$ cat src/rtl/bsg_mem_1r1w_sync_from_1rw_pkg.sv
// Shared helpers for the 1R1W-from-1RW memory wrapper.
package bsg_mem_1r1w_sync_from_1rw_pkg;

    // Width needed to index n things; never returns 0 so single-entry cases still get a 1-bit field.
    function automatic int safe_clog2(input int n);
        return (n <= 1) ? 1 : $clog2(n);
    endfunction

endpackage

$ cat src/rtl/bsg_mem_1r1w_sync_from_1rw_wbuf.sv
// Write buffer: FIFO of {addr,data} with a youngest-match CAM for read forwarding.
// Optional in-place coalescing of same-address writes under BSG_MEM_WBUF_COALESCE_EN.
module bsg_mem_1r1w_sync_from_1rw_wbuf
    import bsg_mem_1r1w_sync_from_1rw_pkg::*;
#(
    parameter int width_p      = 8,
    parameter int addr_width_p = 4,
    parameter int els_p        = 2
) (
    input  logic                    i_clk,
    input  logic                    i_reset,
    input  logic                    i_w_v,
    input  logic [addr_width_p-1:0] i_w_addr,
    input  logic [width_p-1:0]      i_w_data,
    input  logic                    i_pop,
    input  logic [addr_width_p-1:0] i_r_addr,
    output logic                    o_r_match,
    output logic [width_p-1:0]      o_r_data,
    output logic                    o_w_hit,
    output logic [addr_width_p-1:0] o_head_addr,
    output logic [width_p-1:0]      o_head_data,
    output logic                    o_full,
    output logic                    o_empty
);

    localparam int ptr_w_lp = safe_clog2(els_p);
    localparam int cnt_w_lp = safe_clog2(els_p + 1);

    logic [addr_width_p-1:0] r_addr_mem [els_p];
    logic [width_p-1:0]      r_data_mem [els_p];
    logic [ptr_w_lp-1:0]     r_head;
    logic [ptr_w_lp-1:0]     r_tail;
    logic [cnt_w_lp-1:0]     r_count;
    logic                    w_alloc;

    function automatic logic [ptr_w_lp-1:0] next_ptr(input logic [ptr_w_lp-1:0] p);
        return (p == ptr_w_lp'(els_p - 1)) ? '0 : p + 1'b1;
    endfunction

    // Slot holding the entry that is `age` positions younger than the head.
    function automatic logic [ptr_w_lp-1:0] age_slot(input logic [ptr_w_lp-1:0] head, input int age);
        int s;
        s = int'(head) + age;
        if (s >= els_p) s = s - els_p;
        return ptr_w_lp'(s);
    endfunction

    assign o_empty     = (r_count == '0);
    assign o_full      = (r_count == cnt_w_lp'(els_p));
    assign o_head_addr = r_addr_mem[r_head];
    assign o_head_data = r_data_mem[r_head];

    // Scan oldest to youngest so the last hit is the youngest match.
    // NOTE: every always_comb output gets a default first so no latch can be inferred.
    always_comb begin
        o_r_match = 1'b0;
        o_r_data  = '0;
        for (int i = 0; i < els_p; i++) begin
            if (i < int'(r_count) && r_addr_mem[age_slot(r_head, i)] == i_r_addr) begin
                o_r_match = 1'b1;
                o_r_data  = r_data_mem[age_slot(r_head, i)];
            end
        end
    end

`ifdef BSG_MEM_WBUF_COALESCE_EN
    logic                w_hit_any;
    logic [ptr_w_lp-1:0] w_hit_slot;
    logic                w_coalesce;

    always_comb begin
        w_hit_any  = 1'b0;
        w_hit_slot = '0;
        for (int i = 0; i < els_p; i++) begin
            if (i < int'(r_count) && r_addr_mem[age_slot(r_head, i)] == i_w_addr) begin
                w_hit_any  = 1'b1;
                w_hit_slot = age_slot(r_head, i);
            end
        end
    end

    // A hit on the head that is draining this cycle would be lost, so it allocates instead.
    assign o_w_hit    = w_hit_any && !(i_pop && w_hit_slot == r_head);
    assign w_coalesce = i_w_v && o_w_hit;
`else
    assign o_w_hit    = 1'b0;
`endif

    assign w_alloc = i_w_v && !o_w_hit;

    always_ff @(posedge i_clk) begin
        if (w_alloc) begin
            r_addr_mem[r_tail] <= i_w_addr;
            r_data_mem[r_tail] <= i_w_data;
        end
`ifdef BSG_MEM_WBUF_COALESCE_EN
        if (w_coalesce) begin
            r_data_mem[w_hit_slot] <= i_w_data;
        end
`endif
    end

    always_ff @(posedge i_clk or posedge i_reset) begin
        if (i_reset) begin
            r_head  <= '0;
            r_tail  <= '0;
            r_count <= '0;
        end else begin
            if (i_pop)   r_head <= next_ptr(r_head);
            if (w_alloc) r_tail <= next_ptr(r_tail);
            if (w_alloc && !i_pop)      r_count <= r_count + 1'b1;
            else if (!w_alloc && i_pop) r_count <= r_count - 1'b1;
        end
    end

endmodule

$ cat src/rtl/bsg_mem_1rw_sync.sv
// Behavioral single-port synchronous RAM: one read or one write per cycle, read data one cycle later.
module bsg_mem_1rw_sync
    import bsg_mem_1r1w_sync_from_1rw_pkg::*;
#(
    parameter  int width_p       = 8,
    parameter  int els_p         = 16,
    parameter  int harden_p      = 0,
    localparam int addr_width_lp = safe_clog2(els_p)
) (
    input  logic                     clk_i,
    input  logic                     reset_i,
    input  logic [width_p-1:0]       data_i,
    input  logic [addr_width_lp-1:0] addr_i,
    input  logic                     v_i,
    input  logic                     w_i,
    output logic [width_p-1:0]       data_o
);

    logic [width_p-1:0] r_mem [els_p];
    logic [width_p-1:0] r_data;
    logic               w_unused_harden;

    // Only the behavioral model exists here; a hardened macro would be selected by harden_p.
    assign w_unused_harden = (harden_p != 0);

    // NOTE: storage arrays are deliberately not reset so they map onto real SRAM/BRAM.
    always_ff @(posedge clk_i) begin
        if (v_i && w_i) begin
            r_mem[addr_i] <= data_i;
        end
    end

    // NOTE: sequential state uses <= so every flop samples pre-edge values regardless of block order.
    always_ff @(posedge clk_i or posedge reset_i) begin
        if (reset_i) begin
            r_data <= '0;
        end else if (v_i && !w_i) begin
            r_data <= r_mem[addr_i];
        end
    end

    assign data_o = r_data;

endmodule

$ cat src/rtl/bsg_mem_1r1w_sync_from_1rw.sv
// 1R1W synchronous memory built from one 1RW RAM plus a write buffer; reads always own the RAM port.
// Build option: BSG_MEM_WBUF_COALESCE_EN merges writes to an already-buffered address.
module bsg_mem_1r1w_sync_from_1rw
    import bsg_mem_1r1w_sync_from_1rw_pkg::*;
#(
    parameter  int width_p           = 8,
    parameter  int els_p             = 16,
    parameter  int wbuf_els_p        = 2,
    parameter  int latch_last_read_p = 0,
    parameter  int harden_p          = 0,
    localparam int addr_width_lp     = safe_clog2(els_p)
) (
    input  logic                     clk_i,
    input  logic                     reset_i,
    input  logic                     w_v_i,
    input  logic [addr_width_lp-1:0] w_addr_i,
    input  logic [width_p-1:0]       w_data_i,
    output logic                     w_ready_o,
    input  logic                     r_v_i,
    input  logic [addr_width_lp-1:0] r_addr_i,
    output logic [width_p-1:0]       r_data_o,
    output logic                     wbuf_empty_o
);

    logic                     w_full;
    logic                     w_empty;
    logic                     w_hit;
    logic                     w_drain;
    logic                     w_direct;
    logic                     w_buf_wr;
    logic                     w_r_match;
    logic [width_p-1:0]       w_r_fwd_data;
    logic [addr_width_lp-1:0] w_head_addr;
    logic [width_p-1:0]       w_head_data;
    logic                     w_ram_v;
    logic [addr_width_lp-1:0] w_ram_addr;
    logic [width_p-1:0]       w_ram_wdata;
    logic [width_p-1:0]       w_ram_rdata;
    logic [width_p-1:0]       w_read_data;
    logic                     r_fwd_sel;
    logic [width_p-1:0]       r_fwd_data;
    logic [16:0]              r_stall_cnt;

    // Priority: read, then drain the oldest buffered write, then a write straight into an empty buffer's place.
    assign w_drain      = !r_v_i && !w_empty;
    assign w_direct     = !r_v_i && w_empty && w_v_i;
    assign w_ready_o    = !w_full || w_drain || w_hit;
    assign w_buf_wr     = w_v_i && w_ready_o && !w_direct;
    assign wbuf_empty_o = w_empty;

    assign w_ram_v     = r_v_i || w_drain || w_direct;
    assign w_ram_addr  = r_v_i ? r_addr_i : (w_drain ? w_head_addr : w_addr_i);
    assign w_ram_wdata = w_drain ? w_head_data : w_data_i;

    bsg_mem_1r1w_sync_from_1rw_wbuf #(
        .width_p      (width_p),
        .addr_width_p (addr_width_lp),
        .els_p        (wbuf_els_p)
    ) u_wbuf (
        .i_clk       (clk_i),
        .i_reset     (reset_i),
        .i_w_v       (w_buf_wr),
        .i_w_addr    (w_addr_i),
        .i_w_data    (w_data_i),
        .i_pop       (w_drain),
        .i_r_addr    (r_addr_i),
        .o_r_match   (w_r_match),
        .o_r_data    (w_r_fwd_data),
        .o_w_hit     (w_hit),
        .o_head_addr (w_head_addr),
        .o_head_data (w_head_data),
        .o_full      (w_full),
        .o_empty     (w_empty)
    );

    bsg_mem_1rw_sync #(
        .width_p  (width_p),
        .els_p    (els_p),
        .harden_p (harden_p)
    ) u_ram (
        .clk_i   (clk_i),
        .reset_i (reset_i),
        .data_i  (w_ram_wdata),
        .addr_i  (w_ram_addr),
        .v_i     (w_ram_v),
        .w_i     (!r_v_i),
        .data_o  (w_ram_rdata)
    );

    // Select resets to 1 with zero data so the output reads 0 straight out of reset.
    always_ff @(posedge clk_i or posedge reset_i) begin
        if (reset_i) begin
            r_fwd_sel  <= 1'b1;
            r_fwd_data <= '0;
        end else if (r_v_i) begin
            r_fwd_sel <= w_r_match;
            if (w_r_match) r_fwd_data <= w_r_fwd_data;
        end
    end

    assign w_read_data = r_fwd_sel ? r_fwd_data : w_ram_rdata;

    if (latch_last_read_p != 0) begin : g_latch
        logic               r_read_last;
        logic [width_p-1:0] r_hold;

        always_ff @(posedge clk_i or posedge reset_i) begin
            if (reset_i) begin
                r_read_last <= 1'b0;
                r_hold      <= '0;
            end else begin
                r_read_last <= r_v_i;
                r_hold      <= r_data_o;
            end
        end

        assign r_data_o = r_read_last ? w_read_data : r_hold;
    end else begin : g_no_latch
        assign r_data_o = w_read_data;
    end

    // Counts consecutive cycles of a refused write; saturates once it reaches 2^16.
    always_ff @(posedge clk_i or posedge reset_i) begin
        if (reset_i) begin
            r_stall_cnt <= '0;
        end else if (w_v_i && !w_ready_o) begin
            if (!r_stall_cnt[16]) r_stall_cnt <= r_stall_cnt + 1'b1;
        end else begin
            r_stall_cnt <= '0;
        end
    end

    a_r_addr: assert property (@(posedge clk_i) disable iff (reset_i) r_v_i |-> (32'(r_addr_i) < els_p));
    a_w_addr: assert property (@(posedge clk_i) disable iff (reset_i) w_v_i |-> (32'(w_addr_i) < els_p));
    a_w_stall: assert property (@(posedge clk_i) disable iff (reset_i) !r_stall_cnt[16])
        else $warning("write held off for 2^16 cycles by continuous reads");

endmodule

$ cat config.mk
export PLATFORM = ihp-sg13g2
export DESIGN_NAME = bsg_mem_1r1w_sync_from_1rw
export DESIGN_NICKNAME = d
export VERILOG_FILES = /design/src/rtl/bsg_mem_1r1w_sync_from_1rw_pkg.sv /design/src/rtl/bsg_mem_1r1w_sync_from_1rw_wbuf.sv /design/src/rtl/bsg_mem_1rw_sync.sv /design/src/rtl/bsg_mem_1r1w_sync_from_1rw.sv
export SDC_FILE = /design/constraint.sdc
export NUM_CORES = 1
export LEC_CHECK = 0
export BUFFER_PORTS_ARGS = -buffer_cell sg13g2_buf_2
export CAP_MARGIN = 40
export CORE_UTILIZATION = 35
export CTS_CLUSTER_SIZE = 6
export DETAILED_ROUTE_END_ITERATION = 8
export PLACE_DENSITY = 0.58
export REMOVE_ABC_BUFFERS = 1
export SLEW_MARGIN = 40
export SYNTH_ARGS = -nofsm -noshare
export SYNTH_HDL_FRONTEND = slang
export SYNTH_SLANG_ARGS = --single-unit
$ cat constraint.sdc
create_clock -name clk_i -period 1.85 [get_ports clk_i]
set_clock_uncertainty 0.05 [all_clocks]
set_input_delay 0 -clock clk_i [delete_from_list [all_inputs] [get_ports clk_i]]
set_output_delay 0 -clock clk_i [all_outputs]
set_load 0.05 [all_outputs]
==> results.cfg, run 1 <==
[synth]
complex_gate_fraction_of_the_synthesized_area = 0.0436
synthDominantAreaCellType = dfrbpq_1
synth.yosys.warnings = 1
ys_seq_elements = 173
synthFlopType = dfrbpq_1
synth_xor_area_frac = 0.0102
avgSynthCellArea_sq_um = 24.7
synth_sequential_area_ratio = 0.543
syn-instance-count = 631
netlist_cell_types = 30
synth_top_cells_by_area = dfrbpq_1, mux2_1, mux4_1
synthDominantCellAreaShare = 0.543
share_of_synthesized_area_spent_on_multiplexers = 0.293
synth_area_sq_um = 15600
dominant_combinational_cell_family_by_area_after_synthesis = multiplexers
synthSimpleGateAreaFrac = 0.0460

[final_layout]
layout-drive-gt1-share = 0.135
design.final.nets = 915
n_antenna_cell = 0
area_growth_pct = 19.9
layout_commonest_cell = mux2_1
layout_common_cells = mux2_1, dfrbpq_1, tiehi
postLayoutCellArea_sq_um = 18700

[route]
remaining_drc_errors = 0
avgViaCountPerCell = 5.88
route.final.wire_length_mm = 26.9
drt-wirelength-per-cell_microns = 29.7
pre_repair_dr_iteration_count = 4
vias_post_dr = 5327
detailroute.wirelength.metal4_microns = 322
first_drt_iteration_drcs = 194
detail_route.wirelength.metal2_mm = 13.6
wl_metal3_mm = 13.0
route.antenna.remaining_nets = 0

[clock_tree]
cts_tree = done
cts_buffers = 49
cts_root_buffer = buf_8
cts_num_sinks = 173
ctsHtreeMaxLevel = 5
clkLatencyLatePin_ns = 0.37
clockBufferDepth = 3
cts.clk_slew.worst_paths_ns = 0.03

[floorplan]
horizontal_die_dimension_microns = 246
num_rows = 55
die_y_microns = 246
design.die.area_sq_um = 60600
initial_core_util = 0.356
fp.coreArea_sq_um = 43800
n_tap_cell = 0
num_io_pins = 30

[place]
place_area_sq_um = 16800
place.port_buffers = 29
place_hpwl_mm = 19.9
gpl.final_weighted_congestion = 0.462

[global_route]
maximum_number_of_pins_on_one_net_before_global_route_repair = 17
antenna_found_initial = 0
grt_usage = 0.0605
grt.overflow.total = 0
vias_in_the_first_global_route = 5954
global_route_wire_length_before_repair_mm = 41.6

[timing]
max_fanout_violation_count = 1
final_hold_viol_count = 0
grt_setup_unrepaired = false
min_period_ns = 1.75
setup_total_negative_slack_ns = 0
timing.max_slew.rel_slack = 0.803
period_share = 0.948
fmaxAchievable_mhz = 570
tightestPinTransition_ns = 0.494
maxSlewViolCount = 0
final-setup-viol-count = 0

[power_and_ir_drop]
p_per_area_nw_per_um2 = 838
cellLeakagePower_nw = 1700
ir_drop_mv = 6.46

[critical_path]
start_kind = flop
worst_ep_required_time_ns = 2.04
critical_path_arrival_ns = 1.94
critical_path.max_fanout = 7
critPathKind = reg2reg
critPathCaptureType = flop

[run]
drv.max_cap_violation_count = 0

[outcome]
outcome = finished, violations left
failed_checks = fanout limit

[worst_hold_path]
class_of_the_tightest_hold_or_removal_check = in2reg
## metrics by stage
step | setup slack, ns | util | hold WS (ns) | power (mW) | instances
final | 0.0956 | 0.427 | 0.0697 | 15.7 | 906
after global routing | 0.00550 | 0.427 | 0.0802 | 16.4 | 906
after CTS | 0.0292 | 0.425 | 0.0591 | 15.7 | 901
after detailed placement | 0.0712 | 0.384 | 0.162 | 11.9 | 824
after global placement | 0.0578 | 0.384 | 0.163 | 11.8 | 824
after floorplan | -1.52 | - | 0.0189 | 10.8 | 717
## where the power goes
part	switching [mW]	internal, mW
clock	1.24	2.59
sequential	0.608	7.45
combinational	1.69	2.10
## worst max-delay path, stage by stage (launching register included)
cell	delay (ns)
dfrbpq_1	0.20
or2_2	0.21
inv_8	0.05
nor3_1	0.05
nor3_2	0.16
buf_2	0.16
buf_4	0.16
mux4_1	0.26
a221oi_1	0.23
a22oi_1	0.09
## path summary, 6_finish.rpt
kind                                               startpoint                     endpoint  slack (ns)  depth (start not counted)
worst max-delay path            u_wbuf.r_count[1]$_DFFE_PP0P_  u_ram.data_o[7]$_DFFE_PP0P_         0.1                          9
worst min-delay path                              r_addr_i[2]        r_fwd_sel$_DFFE_PP1P_        0.07                          5
worst max register to register  u_wbuf.r_count[1]$_DFFE_PP0P_  u_ram.data_o[7]$_DFFE_PP0P_         0.1                          9
worst min register to register      r_fwd_data[7]$_DFFE_PP0P_    r_fwd_data[7]$_DFFE_PP0P_        0.24                          2
max in group asynchronous                             reset_i  u_ram.data_o[2]$_DFFE_PP0P_        1.11                          4
min in group asynchronous                             reset_i  u_ram.data_o[7]$_DFFE_PP0P_        0.34                          3
## what timing repair did
item / CTS / global route
hold buffers: 15 / 0
setup endpoints to repair: 0 / 116
setup buffers: 0 / 5
gates resized for setup: 0 / 3
hold endpoints to repair: 35 / 0
## area by class of cell
| cell class | instances | area (sq um) |
|---|---|---|
| Inverter | 23 | 138 |
| Clock buffer | 49 | 1500 |
| Multi-Input combinational cell | 369 | 6130 |
| Clock inverter | 13 | 70.8 |
| Timing Repair Buffer | 127 | 1280 |
| Fill cell | 2541 | 25100 |
| Sequential cell | 173 | 8480 |
| Tie cell | 152 | 1100 |
## synthesized netlist by cell type (2+ instances only)
cell	instances
buf_2	19
nor3_1	12
buf_4	15
o21ai_1	19
a221oi_1	8
nand2b_1	5
nand2_1	16
buf_8	14
or3_1	4
nand3_1	6
nand2_2	4
and2_1	3
inv_1	22
and3_1	2
nor3_2	4
a22oi_1	24
nor2b_1	8
a21oi_1	13
xnor2_1	7
buf_1	17
mux4_1	32
dfrbpq_1	173
mux2_1	185
nand3b_1	3
nor2_1	7
or2_1	2
xor2_1	4
## layer usage
layer,share of wire,global-route usage
Metal5,0,0
Metal4,0.012,0
Metal3,0.48,0.106
Metal2,0.51,0.139
## logic make-up after synthesis
group,Yosys count
other cells,1
flops,173
compound gates,65
simple gates,76
buf+inv,88
xor+xnor,11
mux,217
## flip-flops by register name, summed over array words and instances, names as in the netlist
signal and flops:
u_ram.r_mem 128, u_wbuf.r_data_mem 16, r_fwd_data 8, u_ram.data_o 8, u_wbuf.r_addr_mem 8, u_wbuf.r_count 2
r_fwd_sel 1, u_wbuf.r_head 1, u_wbuf.r_tail 1
Power figures use the tool's default switching activity.
==> run 2: changes to the inputs <==
--- a/config.mk
+++ b/config.mk
@@ -7,10 +7,10 @@
 export LEC_CHECK = 0
 export BUFFER_PORTS_ARGS = -buffer_cell sg13g2_buf_2
 export CAP_MARGIN = 40
-export CORE_UTILIZATION = 35
+export CORE_UTILIZATION = 34
 export CTS_CLUSTER_SIZE = 6
 export DETAILED_ROUTE_END_ITERATION = 8
-export PLACE_DENSITY = 0.58
+export PLACE_DENSITY = 0.57
 export REMOVE_ABC_BUFFERS = 1
 export SLEW_MARGIN = 40
 export SYNTH_ARGS = -nofsm -noshare
==> results.cfg, run 2 (same netlist as run 1, synthesis figures left out) <==
[outcome]
outcome = finished, violations left
failed_checks = fanout limit

[clock_tree]
clkLatencyLatePin_ns = 0.37
cts.clk_slew.worst_paths_ns = 0.03
cts_root_buffer = buf_8
cts_tree = done
cts_num_sinks = 173
cts_buffers = 49
ctsHtreeMaxLevel = 5
clockBufferDepth = 3

[route]
pre_repair_dr_iteration_count = 4
first_drt_iteration_drcs = 229
route.final.wire_length_mm = 28.0
avgViaCountPerCell = 5.82
remaining_drc_errors = 0
drt-wirelength-per-cell_microns = 30.1
route.antenna.remaining_nets = 0
vias_post_dr = 5417

[timing]
period_share = 0.921
final-setup-viol-count = 0
fmaxAchievable_mhz = 587
timing.max_slew.rel_slack = 0.851
final_hold_viol_count = 0
tightestPinTransition_ns = 0.374
grt_setup_unrepaired = false
min_period_ns = 1.70
worst_hold_slack_ns = 0.124
max_fanout_violation_count = 1
finalWorstSetupSlack_ns = 0.147
maxSlewViolCount = 0

[final_layout]
registers.top_by_ff_count = u_ram.r_mem
layout-drive-gt1-share = 0.133
regArea_sq_um = 8480
fin_util = 0.420
reg.largest.list = u_ram.r_mem x128, u_wbuf.r_data_mem x16
largest_register_ff_count = 128
area_growth_pct = 21.6
design.final.nets = 939
filler_cell_count = 2619
layout_commonest_cell = mux2_1
multi_input_comb_area_sq_um = 6130
n_antenna_cell = 0
layout_common_cells = mux2_1, dfrbpq_1, tiehi

[floorplan]
design.die.area_sq_um = 62100
n_tap_cell = 0
die_y_microns = 249
num_rows = 56
fp.coreArea_sq_um = 45200
horizontal_die_dimension_microns = 249
num_io_pins = 30
initial_core_util = 0.345

[critical_path]
critPathCaptureType = flop
largest_stage_delay_on_the_critical_path_ns = 0.24
worst_ep_required_time_ns = 2.04
critical-path-top-cell-by-count = a22oi_1
setup.reg_to_reg.worst_slack_ns = 0.15
critical_path.max_fanout = 7
worstPathCellList = mux2_1, nor3_1, nor3_2, buf_4, buf_8, buf_2, mux4_1, a22oi_1, a22oi_1
start_kind = flop
critPathKind = reg2reg
critical_path_arrival_ns = 1.89
cp_slowest_cell = mux4_1

[global_route]
grt.overflow.total = 0
vias_in_the_first_global_route = 5900
global_route_wire_length_before_repair_mm = 42.2
grt_usage = 0.0607
maximum_number_of_pins_on_one_net_before_global_route_repair = 17
antenna_found_initial = 0

[power_and_ir_drop]
p_switching_mw = 3.57
cellInternalPower_mw = 12.2
switching_share = 0.226
clock_power_share = 0.242
p_per_area_nw_per_um2 = 831
cellLeakagePower_nw = 1780
comb_power_share = 0.247
power_mw = 15.8
sequentialPowerShare = 0.511
ir_drop_mv = 6.80

[worst_hold_path]
class_of_the_tightest_hold_or_removal_check = in2reg

[place]
gpl.final_weighted_congestion = 0.436
place.port_buffers = 29
post-place-ws_ns = 0.0792
place_hpwl_mm = 21.0

[run]
drv.max_cap_violation_count = 0
==> run 2: changes by cell type in the layout (fill, tap and decap cells not counted), sizes merged <==
cell  change
buf      +24
==> run 2: final cells by class <==
type	instances	area share
inverters	23	0.00727
tie cells	152	0.0581
multi-input cells	369	0.323
clock inverters	13	0.00373
clock buffers	49	0.0793
flip-flops and latches	173	0.447
repair buffers	151	0.0817
==> run 2: per-stage QoR <==
stage               area (sq um)  std cells  setup TNS, ns
floorplan                  15800        717        -196.27
global placement           17000        840              0
detailed placement         17000        840              0
CTS                        18800        917              0
global route               19000        930              0
finish                     19000        930              0
==> run 2: worst paths after layout <==
kind / endpoint / depth (start not counted) / startpoint
min in group asynchronous: r_fwd_data[4]$_DFFE_PP0P_ / 3 / reset_i
setup / recovery: u_ram.data_o[2]$_DFFE_PP0P_ / 9 / u_wbuf.r_head$_DFFE_PP0P_
hold reg to reg: r_fwd_data[7]$_DFFE_PP0P_ / 2 / r_fwd_data[7]$_DFFE_PP0P_
setup reg to reg: u_ram.data_o[2]$_DFFE_PP0P_ / 9 / u_wbuf.r_head$_DFFE_PP0P_
max in group asynchronous: u_ram.data_o[3]$_DFFE_PP0P_ / 5 / reset_i
hold / removal: r_fwd_sel$_DFFE_PP1P_ / 6 / r_addr_i[2]
==> run 2: layer usage <==
metal	wire [microns]	part of all wire	GRT usage
Metal2	14000	0.50	0.137
Metal3	13700	0.49	0.108
Metal4	309	0.011	0
Metal5	0	0	0
==> run 2: power groups by stage <==
stage | registers (mW) | logic, mW | clock network, mW
global placement | 8.11 | 3.81 | 0
detailed placement | 8.12 | 3.82 | 0
floorplan | 7.93 | 2.88 | 0
finish | 8.06 | 3.90 | 3.81
CTS | 8.08 | 3.87 | 3.86
global route | 8.21 | 4.23 | 4.03
==> run 2: what timing repair did <==
item                                    CTS  global route
endpoints found under the hold margin    37             0
hold buffers                             15             0
endpoints found under the setup margin    0            83
setup buffers                             0            13
gates resized for setup                   0            10
==> run 2: worst max-delay path: cells and delay by family (launching register included) <==
kind / cells / cell delay [ns]
buffers and inverters: 3 / 0.42
muxes: 2 / 0.42
DFF: 1 / 0.22
AOI/OAI and AO/OA: 2 / 0.23
and+or+nand+nor: 2 / 0.23
==> run 3: changes to the inputs <==
--- a/config.mk
+++ b/config.mk
@@ -7,11 +7,13 @@
 export LEC_CHECK = 0
 export BUFFER_PORTS_ARGS = -buffer_cell sg13g2_buf_2
 export CAP_MARGIN = 40
+export CORE_MARGIN = 18
 export CORE_UTILIZATION = 34
 export CTS_CLUSTER_SIZE = 6
 export DETAILED_ROUTE_END_ITERATION = 8
 export PLACE_DENSITY = 0.57
 export REMOVE_ABC_BUFFERS = 1
+export SETUP_SLACK_MARGIN = 0.15
 export SLEW_MARGIN = 40
 export SYNTH_ARGS = -nofsm -noshare
 export SYNTH_HDL_FRONTEND = slang
==> results.cfg, run 3 (same netlist as run 1, synthesis figures left out) <==
[outcome]
outcome = finished, violations left
failed_checks = fanout limit

[global_route]
grt_usage = 0.0640
grt.overflow.total = 0
global_route_wire_length_before_repair_mm = 44.5
vias_in_the_first_global_route = 5980
maximum_number_of_pins_on_one_net_before_global_route_repair = 17
antenna_found_initial = 0

[clock_tree]
cts_num_sinks = 173
clockBufferDepth = 3
cts_tree = done
clkLatencyLatePin_ns = 0.37
cts_buffers = 49
cts_root_buffer = buf_8
ctsHtreeMaxLevel = 5
cts.clk_slew.worst_paths_ns = 0.03

[critical_path]
worst_ep_required_time_ns = 2.04
setup.reg_to_reg.worst_slack_ns = 0.20
worst_r2r_path_depth = 9
critPathKind = reg2reg
critical_path.max_fanout = 7
critPathCaptureType = flop
rr_startpoint = u_wbuf.r_count[1]$_DFFE_PP0P_
regToRegEndpoint = u_ram.data_o[0]$_DFFE_PP0P_
launch_point_of_the_worst_path = u_wbuf.r_count[1]$_DFFE_PP0P_
crit_end = u_ram.data_o[0]$_DFFE_PP0P_
start_kind = flop
critical_path_arrival_ns = 1.84

[timing]
min_period_ns = 1.65
timing.max_slew.rel_slack = 0.850
final-setup-viol-count = 0
fmaxAchievable_mhz = 604
final_hold_viol_count = 0
setup_total_negative_slack_ns = 0
maxSlewViolCount = 0
period_share = 0.894
grt_setup_unrepaired = true
max_fanout_violation_count = 1
tightestPinTransition_ns = 0.376

[place]
place.port_buffers = 29
gpl.final_weighted_congestion = 0.438
place_hpwl_mm = 21.6

[route]
pre_repair_dr_iteration_count = 4
first_drt_iteration_drcs = 232
route.antenna.remaining_nets = 0
avgViaCountPerCell = 5.84
vias_post_dr = 5411
remaining_drc_errors = 0
drt-wirelength-per-cell_microns = 31.9
route.final.wire_length_mm = 29.5

[final_layout]
reg.largest.list = u_ram.r_mem x128, u_wbuf.r_data_mem x16
registers.top_by_ff_count = u_ram.r_mem
layout_common_cells = mux2_1, dfrbpq_1, tiehi
layout-drive-gt1-share = 0.149
filler_cell_count = 2633
area_growth_pct = 21.7
largest_register_ff_count = 128
design.final.nets = 935
layout_commonest_cell = mux2_1
n_antenna_cell = 0

[power_and_ir_drop]
cellLeakagePower_nw = 1780
power_mw = 15.8
p_per_area_nw_per_um2 = 834
ir_drop_mv = 6.47

[run]
drv.max_cap_violation_count = 0

[floorplan]
design.die.area_sq_um = 62600
num_rows = 56
fp.coreArea_sq_um = 45200
n_tap_cell = 0
initial_core_util = 0.345
horizontal_die_dimension_microns = 250
num_io_pins = 30
die_y_microns = 250

[worst_hold_path]
hold_path_depth = 6
class_of_the_tightest_hold_or_removal_check = in2reg
## run 3: cell types whose count changed in the layout (fill, tap and decap cells not counted), moves of 2 or more
cell / change
dfrbpq_1: -2
dfrbpq_2: +2
buf_4: +5
buf_1: -11
buf_2: +3
and3_1: -2
and3_2: +2
## run 3: cell type report
class / count / area, sq um / share of cell area
clock buffer: 49 / 1500 / 0.0792
clock inverter: 13 / 70.8 / 0.00373
inverter: 23 / 138 / 0.00726
multi-input combinational: 369 / 6140 / 0.324
sequential: 173 / 8480 / 0.447
tie: 152 / 1100 / 0.0581
timing repair buffer: 147 / 1550 / 0.0814
## run 3: power by group
group          switching, mW  internal, mW
combinational           1.70          2.17
clock                   1.27          2.59
sequential             0.654          7.45
total                   3.62          12.2
## run 3: worst max-delay path, cell delays in order (launching register included)
cell and delay [ns]:
dfrbpq_2 0.19, or2_2 0.18, inv_8 0.04, nor3_1 0.05, nor3_2 0.15, buf_8 0.13, buf_4 0.15, mux4_1 0.25
a22oi_1 0.22, a22oi_1 0.09
## run 3: timing repair
item,4_1_cts,5_1_grt
cloned,0,0
setup buffers,8,9
pin swaps,5,7
hold endpoints to repair,32,0
setup endpoints to repair,82,92
resized for setup,6,20
hold buffers,15,0
## run 3: worst min path at each step
stage                                             end        start
finish                          r_fwd_sel$_DFFE_PP1P_  r_addr_i[2]
detailed placement  u_wbuf.r_data_mem[1][7]$_DFFE_PP_  w_data_i[7]
CTS                             r_fwd_sel$_DFFE_PP1P_  r_addr_i[2]
global placement    u_wbuf.r_data_mem[1][4]$_DFFE_PP_  w_data_i[4]
floorplan                   r_fwd_data[0]$_DFFE_PP0P_        r_v_i
global route                    r_fwd_sel$_DFFE_PP1P_  r_addr_i[2]
## run 3: layer usage
layer | up-vias | part of all wire | wire, microns | GRT usage
Metal5 | - | 0.00030 | 9 | 0
Metal4 | 4 | 0.0095 | 281 | 0
Metal3 | 64 | 0.45 | 13200 | 0.107
Metal2 | 2456 | 0.54 | 16000 | 0.154
Metal1 | 2887 | - | - | -
## run 3: metrics by stage
step                      instance area [sq um]  cells  hold slack (ns)  utilization  worst slack (ns)
after global placement                    16900    832            0.176        0.373            0.0554
after detailed placement                  16900    832            0.174        0.373            0.0188
after floorplan                           15800    717           0.0189            -             -1.52
final                                     19000    926            0.114        0.420             0.196
after CTS                                 18800    917           0.0831        0.416             0.149
after global routing                      19000    926            0.107        0.420             0.118
